==> config.mk <==
export PLATFORM = asap7
export DESIGN_NAME = vc_plane_scheduler_flat
export DESIGN_NICKNAME = d
export VERILOG_FILES = /design/src/rtl/vc_plane_scheduler_if.sv /design/src/rtl/vc_plane_scheduler.sv /design/src/flat_wrapper.sv
export SDC_FILE = /design/constraint.sdc
export NUM_CORES = 1
export LEC_CHECK = 0
export BUFFER_PORTS_ARGS = -buffer_cell BUFx4_ASAP7_75t_R
export CAP_MARGIN = 10
export CORE_MARGIN = 2.5
export CORE_UTILIZATION = 50
export CORNER = BC
export CTS_CLUSTER_SIZE = 25
export DETAILED_ROUTE_END_ITERATION = 7
export PLACE_DENSITY = 0.79
export SLEW_MARGIN = 20
export SYNTH_ARGS = -nofsm -noshare
export SYNTH_HDL_FRONTEND = slang
export SYNTH_SLANG_ARGS = --single-unit
==> constraint.sdc <==
# times in ps, capacitances in fF
create_clock -name clk -period 180 [get_ports clk]
set_input_delay 27 -clock clk [delete_from_list [all_inputs] [get_ports clk]]
set_output_delay 27 -clock clk [all_outputs]
set_load 2 [all_outputs]
==> src/rtl/vc_plane_scheduler_if.sv <==
// vc_plane_scheduler_if
// Purpose : bundles the VC-plane request side and the switch handshake of the
//           VC plane scheduler.
// Signals : vcRequest/vcTail  - per-plane flit-pending and tail flags
//           switchReady       - switch accepts the presented flit
//           VCPlaneSelector   - binary index of the active plane (VC+1 bits)
//           vcGrant           - one-hot owner of the switch
//           vcReady           - switchReady routed to the owning plane
//           switchValid       - flit presented to the switch
//           schedulerBusy     - a packet is locked
// Modports: master = scheduler side, slave = planes/switch side.
interface vc_plane_scheduler_if #(
  parameter int unsigned VC = 4
);
  logic [VC-1:0] vcRequest;
  logic [VC-1:0] vcTail;
  logic          switchReady;
  logic [VC:0]   VCPlaneSelector;
  logic [VC-1:0] vcGrant;
  logic [VC-1:0] vcReady;
  logic          switchValid;
  logic          schedulerBusy;

  modport master (
    input  vcRequest, vcTail, switchReady,
    output VCPlaneSelector, vcGrant, vcReady, switchValid, schedulerBusy
  );

  modport slave (
    output vcRequest, vcTail, switchReady,
    input  VCPlaneSelector, vcGrant, vcReady, switchValid, schedulerBusy
  );
endinterface

==> src/rtl/vc_plane_scheduler.sv <==
// vc_plane_scheduler
// Purpose : round-robin arbitration among VC planes with a pending flit; the
//           winner owns the switch from head to tail (wormhole lock). Drives
//           the plane index to the switch-control mux and the flit valid to
//           the switch, and routes switchReady back to the owning plane only.
// Ports   : clk, rst (synchronous, active-high)
//           bus (vc_plane_scheduler_if.master) - request/handshake bundle
//           packetCountVC - per-VC completed-packet counters, present only
//                           when VC_PACKET_COUNT_EN is defined
// Options : `define VC_PACKET_COUNT_EN adds saturating per-VC tail-fire
//           counters of COUNT_WIDTH bits each.
module vc_plane_scheduler #(
  parameter int unsigned VC          = 4,
  parameter int unsigned COUNT_WIDTH = 16
) (
  input  logic                          clk,
  input  logic                          rst,
  vc_plane_scheduler_if.master          bus
`ifdef VC_PACKET_COUNT_EN
  ,
  output logic [VC*COUNT_WIDTH-1:0]     packetCountVC
`endif
);

  localparam int unsigned IDX_W     = (VC > 1) ? $clog2(VC) : 1;
  localparam int unsigned SEL_OUT_W = VC + 1;

  typedef enum logic {
    IDLE   = 1'b0,
    LOCKED = 1'b1
  } state_e;

  state_e            state_q, state_d;
  logic [IDX_W-1:0]  sel_q, sel_d;
  logic [IDX_W-1:0]  rr_q, rr_d;
  logic [VC-1:0]     grant_q, grant_d;

  logic [IDX_W-1:0]  winner;
  logic              winner_found;
  logic [IDX_W-1:0]  scan_idx;
  logic              fire;
  logic              tail_fire;

  // First requesting plane scanning upward from rr_q with wrap.
  always_comb begin
    winner       = rr_q;
    winner_found = 1'b0;
    scan_idx     = '0;
    for (int unsigned off = 0; off < VC; off++) begin
      scan_idx = IDX_W'((32'(rr_q) + off) % VC);
      if (!winner_found && bus.vcRequest[scan_idx]) begin
        winner       = scan_idx;
        winner_found = 1'b1;
      end
    end
  end

  // Handshake outputs follow the locked plane combinationally.
  always_comb begin
    bus.vcReady     = '0;
    bus.switchValid = 1'b0;
    if (state_q == LOCKED) begin
      bus.vcReady[sel_q] = bus.switchReady;
      bus.switchValid    = bus.vcRequest[sel_q];
    end
  end

  assign fire      = bus.switchValid & bus.switchReady;
  assign tail_fire = fire & bus.vcTail[sel_q];

  // Next-state logic; the selector holds across IDLE so the mux stays stable.
  always_comb begin
    state_d = state_q;
    sel_d   = sel_q;
    rr_d    = rr_q;
    grant_d = grant_q;
    case (state_q)
      IDLE: begin
        if (winner_found) begin
          state_d = LOCKED;
          sel_d   = winner;
          grant_d = VC'(1) << winner;
        end
      end
      LOCKED: begin
        if (tail_fire) begin
          state_d = IDLE;
          grant_d = '0;
          rr_d    = (sel_q == IDX_W'(VC - 1)) ? '0 : sel_q + IDX_W'(1);
        end
      end
      default: begin
        state_d = IDLE;
        grant_d = '0;
      end
    endcase
  end

  always_ff @(posedge clk) begin
    if (rst) begin
      state_q <= IDLE;
      sel_q   <= '0;
      rr_q    <= '0;
      grant_q <= '0;
    end else begin
      state_q <= state_d;
      sel_q   <= sel_d;
      rr_q    <= rr_d;
      grant_q <= grant_d;
    end
  end

  assign bus.VCPlaneSelector = SEL_OUT_W'(sel_q);
  assign bus.vcGrant         = grant_q;
  assign bus.schedulerBusy   = (state_q == LOCKED);

`ifdef VC_PACKET_COUNT_EN
  logic [COUNT_WIDTH-1:0] cnt_q [VC];
  logic [COUNT_WIDTH-1:0] cnt_d [VC];

  // Saturating count of completed packets per plane.
  always_comb begin
    cnt_d = cnt_q;
    if (tail_fire && (cnt_q[sel_q] != '1)) begin
      cnt_d[sel_q] = cnt_q[sel_q] + COUNT_WIDTH'(1);
    end
  end

  always_ff @(posedge clk) begin
    if (rst) begin
      for (int unsigned i = 0; i < VC; i++) begin
        cnt_q[i] <= '0;
      end
    end else begin
      cnt_q <= cnt_d;
    end
  end

  for (genvar g = 0; g < VC; g++) begin : g_count_out
    assign packetCountVC[g*COUNT_WIDTH +: COUNT_WIDTH] = cnt_q[g];
  end
`else
  // COUNT_WIDTH only sizes the optional counters; this block just anchors it.
  if (COUNT_WIDTH == 0) begin : g_no_count_width
  end
`endif

endmodule
==> src/flat_wrapper.sv <==
// flat-port wrapper written by rule: the top's interface ports become plain ports
module vc_plane_scheduler_flat 
#(
  parameter int unsigned VC          = 4,
  parameter int unsigned COUNT_WIDTH = 16
)
  (clk, rst, bus_vcRequest, bus_vcTail, bus_switchReady, bus_VCPlaneSelector, bus_vcGrant, bus_vcReady, bus_switchValid, bus_schedulerBusy);
  vc_plane_scheduler_if #(.VC(VC)) bus_i ();
  input  logic clk;
  input  logic rst;
  input wire logic [$bits(bus_i.vcRequest)-1:0] bus_vcRequest;
  input wire logic [$bits(bus_i.vcTail)-1:0] bus_vcTail;
  input wire logic [$bits(bus_i.switchReady)-1:0] bus_switchReady;
  output wire logic [$bits(bus_i.VCPlaneSelector)-1:0] bus_VCPlaneSelector;
  output wire logic [$bits(bus_i.vcGrant)-1:0] bus_vcGrant;
  output wire logic [$bits(bus_i.vcReady)-1:0] bus_vcReady;
  output wire logic [$bits(bus_i.switchValid)-1:0] bus_switchValid;
  output wire logic [$bits(bus_i.schedulerBusy)-1:0] bus_schedulerBusy;
  assign bus_i.vcRequest = bus_vcRequest;
  assign bus_i.vcTail = bus_vcTail;
  assign bus_i.switchReady = bus_switchReady;
  assign bus_VCPlaneSelector = bus_i.VCPlaneSelector;
  assign bus_vcGrant = bus_i.vcGrant;
  assign bus_vcReady = bus_i.vcReady;
  assign bus_switchValid = bus_i.switchValid;
  assign bus_schedulerBusy = bus_i.schedulerBusy;
  vc_plane_scheduler #(.VC(VC), .COUNT_WIDTH(COUNT_WIDTH)) u_core (.clk(clk), .rst(rst), .bus(bus_i));
endmodule
Word-level counts from Yosys, hierarchy flattened
Cells that the tools add are included.

Magnitude comparators: 6. Shift-type cells: 1. Bitwise gates (word level): 4. Muxes and demuxes: 30. Add/sub/neg operators: 4. Reductions and logical operators: 10. Equal/unequal tests: 3. Divide/modulo/power cells: 0. $mul: 0.

Operators by type and width (count): 2-bit by 3-bit less-than comparator with 1-bit output (second input constant) (5); 1-bit two-way mux (14); 1-bit binary-select mux with 2-bit select (6); 4-bit two-way mux (3); 2-bit two-way mux (4); 4-bit case mux with 2 select lines (1); 2-bit AND reduction (3); 2-bit by 1-bit adder with 2-bit output (second input constant) (2); 2-bit adder (second input constant) (2); 4-bit AND (1); 1-bit logical AND (4); 1-bit by 2-bit left shift with 4-bit output (first input constant) (1); 1-bit logical NOT (3); 1-bit AND (2); 1-bit demux with 2-bit select (1); 2-bit == test (second input constant) (1); 2-bit by 1-bit >= comparator with 1-bit output (second input constant) (1); 2-bit by 1-bit inequality test with 1-bit output (second input constant) (1); 2-bit inequality test (second input constant) (1); 1-bit case mux with 2 select lines (1); 1-bit inverter (1).

Latch bits: 0. Input port bits: 11. Memories: 0. RAM bits: 0. ROM bits: 0. Bits in registers: 9.

Logic depth before layout (Yosys ltp)
Gate-level depths: netlist of run 1.

Word-level depth: 15. Depth in mapped cells: 6.

Worst setup path before layout of run 1
OpenSTA, ideal clock, no wires.

Path type: register -> register. From: reg u_core.state_q, in the netlist u_core.bus.schedulerBusy. To: reg u_core.grant_q[0], in the netlist u_core.bus.vcGrant[0]. Clock period less this slack: 164.8 ps. Library setup time: 15.1 ps. Required time: 164.9 ps. Data arrival time: 149.8 ps. Path slack: 15.2 ps. Buffers on the path: 0. Stages on the path, launching flop included: 6. Path through: DFFHQNx1 INVx2 AND3x1 AOI22x1 AND3x1 OA21x2.

Cells in the longest elaborated chain, start to end: 5. Elaborated cells on any way between the ends: 8.

RTL lines: from (decl) (line vc_plane_scheduler.sv:33) `state_e state_q, state_d;`; from (signal assigned) (line vc_plane_scheduler.sv:106) `state_q <= state_d;`; 1-bit two-way mux (line vc_plane_scheduler.sv:62) `if (state_q == LOCKED) begin`; 1-bit AND (line vc_plane_scheduler.sv:68) `assign fire = bus.switchValid & bus.switchReady;`; 1-bit AND (line vc_plane_scheduler.sv:69) `assign tail_fire = fire & bus.vcTail[sel_q];`; 2-bit inequality test (no line); 2-bit AND reduction (no line); to (signal assigned) (line vc_plane_scheduler.sv:109) `grant_q <= grant_d;`; to (decl) (line vc_plane_scheduler.sv:36) `logic [VC-1:0] grant_q, grant_d;`.

Parallel ways exist; a longest one is shown, timed or not. A chain may end at the register's enable or synchronous reset.

Final worst setup path of run 1
From: reg u_core.sel_q[0]. To: out bus_switchValid.

Cells in the longest elaborated chain, start to end: 3.

RTL lines: from (decl) (line vc_plane_scheduler.sv:34) `logic [IDX_W-1:0] sel_q, sel_d;`; from (signal assigned) (line vc_plane_scheduler.sv:107) `sel_q <= sel_d;`; 1-bit binary-select mux with 2-bit select (line vc_plane_scheduler.sv:64) `bus.switchValid = bus.vcRequest[sel_q];`; 1-bit two-way mux (not written as such) (line vc_plane_scheduler.sv:64); 1-bit two-way mux (line vc_plane_scheduler.sv:62); to (decl) (line flat_wrapper.sv:17) `output wire logic [$bits(bus_i.switchValid)-1:0] bus_switchValid;`.

No other way between the ends. The select of a mux whose other input is x is not followed.

==> metrics.cfg, run 1 <==
[final_layout]
layout_common_cells=BUFx4 (21), INVx1 (10), OA211x2 (9), AND2x2 (8), DFFHQNx1 (8)
stdcell_count=146
area_growth_pct=33.5
final_common_cell=BUFx4
num_antenna_cells=0
nets=126
finish.utilization_pct=70.8
drive_above_1_share_pct=54.4

[pwr]
power.density_mw_per_mm2=17200
power_switching_uw=72.8
ir_drop_mv=5.15
power.total_uw=236
p_comb_share_pct=39.4
p_leak_uw=0.00900
pwr-share-clk_pct=23.4
seq_power_share_pct=37.2
sw_frac_of_total_pct=30.8
power.internal_uw=163

[timing]
worst_pin_slew_ps=47.6
grt_setup_unrepaired=true
relSlewSlack_pct=85.1
drv_slew=0
max_freq_mhz=5490
hold_viol=0
whs_ps=8.58
worst_slack_ps=-2.17
period_needed_ps=182
post-route-period-util_pct=101
finalClockSkew_ps=1.73
finalSetupViolCount=1

[placed_design]
dp.cells=139
portBuffers=22
post-place-ws_ps=11.0
gp_congestion=0.477
hpwl_um=203

[global_routing]
grt.overflow.total=0
grt_pass1_wl_um=375
grt.m2_usage_pct=6.08
use_m4_pct=2.09
m3_usage_pct=6.35
top_usage_layer=M3
grt_max_degree=10
grt_pass1_vias=785
track_usage_pct=3.22

[synth]
syn_area_um2=10.3
seq_area_frac_synth_pct=25.6
netlist_instances=88
ys_ff_latch=9
yosys.cell_types.count=27
synth.avg_cell_area_um2=0.117
yosys_warnings=1

[job]
cap_violations=0

[clocking]
cts.hold.buffers_added=0
clk_latency_ps=28
clockBufferDepth=2
cts_made_buffers=3
h-tree-depth=1
clock-root-buffer=BUFx2
clk_pin_slew_ps=13
cts_tree=built
cts.sinks=9

[status]
outcome=finished with violations
violations=setup timing

[worst_setup_path]
crit_arrival_ps=155
ff2ff_setup_slack_ps=10
crit_required_ps=153
cp-start-kind=flip-flop
worstPathMaxFanout=8
critPathKind=flip-flop to output pin
critPathCaptureType=output pin

[detailed_routing]
drtAntennaViolNets=0
wl_per_cell_um=1.71
drtIter0Drc=39
first_pass_iters=2
drc=0
vias=828
totalWireLength_um=250
vias_per_cell=5.67

[floorplanning]
die_w_um=9.53
core_um2=19.4
die_area_um2=90.8
fp-row-count=16
fp.dieH_um=9.53
io_pins=26
start_util_pct=53.0

[min_path]
holdCritPathClass=input pin to flip-flop

## registers in the layout, summed over array words and instances (netlist names)
signal                    cells
u_core.bus.vcGrant            4
u_core.rr_q                   2
u_core.sel_q                  2
u_core.bus.schedulerBusy      1
## worst paths after layout
kind	startpoint	end	cells after the start
worst max-delay path	u_core.sel_q[0]	bus_switchValid	6
worst min-delay path	rst	u_core.bus.vcGrant[1]	2
worst max register to register	u_core.sel_q[0]	u_core.bus.vcGrant[0]	7
worst min register to register	u_core.bus.vcGrant[1]	u_core.bus.vcGrant[1]	3
## cell usage after synthesis, drive strengths merged
library cell   n  share of area [%]
AND2           9                8.2
AND3           6                5.1
AO21           4                3.4
AO22           4                5.1
AOI21          4                4.5
AOI22          1                1.4
BUF            7                7.2
DFFHQN         9                 26
INV           13                6.1
NAND2          7                6.5
NAND3          2                3.1
NOR2           1               0.85
OA21           2                2.0
OA211          9                 10
OA222          1                1.7
OAI21          1                1.1
OR2            2                1.7
OR3            2                2.0
OR4            2                2.0
TIELO          1               0.43
XOR2           1                1.6
## per-layer routing
| layer | routed length (um) | vias up |
|---|---|---|
| M6 | 0 | 0 |
| M3 | 122 | 51 |
| M7 | 0 | - |
| M5 | 17 | 0 |
| M2 | 85 | 407 |
| M1 | - | 351 |
| M4 | 24 | 19 |
## cell type report
cell class / count / area [um^2]
Multi-Input combinational cell: 59 / 6.39
Fill cell: 122 / 5.66
Timing Repair Buffer: 26 / 2.70
Sequential cell: 9 / 2.64
Tap cell: 32 / 0.933
Inverter: 13 / 0.627
Clock buffer: 4 / 0.292
Tie cell: 3 / 0.131
## timing repair
item                       4_1_cts  5_1_grt
gates cloned                     0        1
gates resized for setup          2        2
pin swaps                        1        1
setup endpoints to repair        1        5
setup buffers                    1        1
## cell families after synthesis
group	synth area share, %
AO/OA/AOI/OAI	29.5
XOR/XNOR	1.56
buffers and inverters	13.4
flip-flops	25.6
other	0.426
AND/OR/NAND/NOR	29.5
## critical path: stages (launching register included)
cell	delay (ps)
DFFHQNx1	38
BUFx6f	18
NAND2x1	7
OA211x2	19
INVx1	5
OA211x2	25
BUFx6f	13
## power groups by stage
stage	registers [uW]	clock network [uW]	logic, uW
2_1_floorplan	89.5	0	65.2
3_3_place_gp	89.8	0	87.4
3_5_place_dp	90.1	0	88.2
4_1_cts	87.7	55.8	90.7
5_1_grt	88.0	58.4	97.4
6_report	87.8	55.3	93.2
## stage by stage
step / TNS (ps) / instance area [um^2]
after floorplan: 0 / 10.4
after CTS: -2.02 / 13.4
final: -2.17 / 13.7
after detailed placement: 0 / 13.0
after global placement: 0 / 13.0
after global routing: -9.91 / 13.7
Note: power is estimated with default switching activity, not from simulation.
==> run 2, diff against run 1 <==
--- a/config.mk
+++ b/config.mk
@@ -12,7 +12,8 @@
 export CORNER = BC
 export CTS_CLUSTER_SIZE = 25
 export DETAILED_ROUTE_END_ITERATION = 7
-export PLACE_DENSITY = 0.79
+export PLACE_DENSITY = 0.81
+export SKIP_CTS_REPAIR_TIMING = 1
 export SLEW_MARGIN = 20
 export SYNTH_ARGS = -nofsm -noshare
 export SYNTH_HDL_FRONTEND = slang
==> run 2 against run 1 <==
Compared with the run above: the flow still finishes with violations (setup timing); critical path depth fell by 1; sequential cell count is the same; count of clock-buffer cells in the layout unchanged; utilization is 1.4 points lower; clock power about the same; hold slack better by 0.45 ps; non-clock buffer count fell by 1; via count down 1.9%; sequential share of layout area up 0.51 points; cell count shrank 1.4%; largest cell class unchanged; maximum frequency decreased by 1.6%; die area unchanged.
==> metrics.cfg, run 2 (same netlist as run 1, synthesis figures left out) <==
[status]
outcome=finished with violations
violations=setup timing

[pwr]
seq_power_share_pct=38.5
ir_drop_mv=4.88
power.density_mw_per_mm2=17300
power.internal_uw=162
power_switching_uw=71.0
p_comb_share_pct=37.6
sw_frac_of_total_pct=30.5
pwr-share-clk_pct=23.9
p_leak_uw=0.00870

[floorplanning]
start_util_pct=53.0
fp-row-count=16
core_um2=19.4
die_area_um2=90.8
fp.dieH_um=9.53
die_w_um=9.53
io_pins=26

[min_path]
holdPathEnd=u_core.bus.vcGrant[3]
min_delay_path_depth=2
hp-start=rst
holdCritPathClass=input pin to flip-flop

[detailed_routing]
vias_per_cell=5.64
wirelength_m2_um=73
vias=812
wl_m4_um=22
totalWireLength_um=229
wl_m3_um=110
wl_per_cell_um=1.59
first_pass_iters=2
drtAntennaViolNets=0
drc=0
drtIter0Drc=30

[final_layout]
area_growth_pct=30.8
finish.utilization_pct=69.4
largest_register_ff_count=4
final_common_cell=BUFx4
layout_common_cells=BUFx4 (21), INVx1 (10), OA211x2 (9), AND2x2 (8), DFFHQNx1 (7)
drive_above_1_share_pct=55.4
multi_input_area_um2=6.24
fillers=130
regArea_um2=2.65
num_antenna_cells=0
nets=124

[clocking]
clk_pin_slew_ps=13
cts_made_buffers=3
cts.sinks=9
clock-root-buffer=BUFx2
h-tree-depth=1
cts_tree=built
clockBufferDepth=2
clk_latency_ps=28

[worst_setup_path]
r2r_start=u_core.rr_q[1]
ff2ff_path_depth=5
worstPathMaxFanout=7
critPathKind=flip-flop to output pin
critPathCaptureType=output pin
cp-start-kind=flip-flop
r2r_end=u_core.bus.vcGrant[0]
crit_arrival_ps=158
crit_required_ps=153
ff2ff_setup_slack_ps=15

[placed_design]
portBuffers=22
gp_congestion=0.462
hpwl_um=198

[timing]
relSlewSlack_pct=80.9
finalSetupViolCount=1
drv_slew=0
finalSetupTns_ps=-5.13
worst_pin_slew_ps=61.0
post-route-period-util_pct=103
max_freq_mhz=5400
finalClockSkew_ps=1.23
period_needed_ps=185
whs_ps=9.02
worst_slack_ps=-5.13
hold_viol=0
grt_setup_unrepaired=true

[global_routing]
grt_pass1_wl_um=375
track_usage_pct=3.21
grt_max_degree=10
grt.overflow.total=0
grt_pass1_vias=798

[job]
cap_violations=0

## run 2: cell type report
| class | instances | share of cell area, % |
|---|---|---|
| Sequential cell | 9 | 19.8 |
| Tap cell | 32 | 6.95 |
| Timing Repair Buffer | 25 | 19.0 |
| Tie cell | 3 | 0.977 |
| Multi-Input combinational cell | 58 | 46.5 |
| Clock buffer | 4 | 2.17 |
| Inverter | 13 | 4.67 |
## run 2: critical path, cell delays in order, from the launching register on
cell and delay, ps:
DFFHQNx2 54, NAND2x1 11, OA211x2 20, INVx1 5
OA211x2 25, BUFx6f 13
## run 2: stage by stage
step | total power, uW | area, um^2 | setup WS, ps | instances
5_1_grt | 241 | 13.4 | -9.82 | 144
3_5_place_dp | 178 | 13.0 | 9.65 | 140
2_1_floorplan | 155 | 10.4 | 15.2 | 90
6_report | 233 | 13.4 | -5.13 | 144
3_3_place_gp | 177 | 13.0 | 12.3 | 140
4_1_cts | 232 | 13.3 | -17.0 | 144
## run 2: power by group through the flow
stage	sequential, uW	combinational (uW)	clock (uW)
floorplan	89.5	65.2	0
global placement	91.3	86.0	0
detailed placement	91.5	86.7	0
CTS	89.2	86.9	56.2
global route	89.9	91.7	59.5
finish	89.5	87.5	55.6
## run 2: how the worst max path moves through the flow
stage | start | end | slack [ps] | cells after the start
finish | u_core.sel_q[0] | bus_switchValid | -5 | 5
global route | u_core.sel_q[0] | bus_switchValid | -10 | 5
CTS | u_core.sel_q[0] | bus_switchValid | -17 | 5
detailed placement | u_core.sel_q[0] | u_core.bus.vcGrant[2] | 10 | 5
global placement | u_core.sel_q[0] | u_core.bus.vcGrant[0] | 12 | 5
floorplan | u_core.bus.schedulerBusy | u_core.bus.vcGrant[0] | 15 | 5
## run 2: per-layer routing
layer	global-route usage, %	part of all wire [%]	up-vias
M7	0	0	-
M6	0	0	0
M5	1.51	9.2	0
M4	1.72	9.6	17
M3	6.18	48	54
M2	6.29	32	397
M1	-	-	344
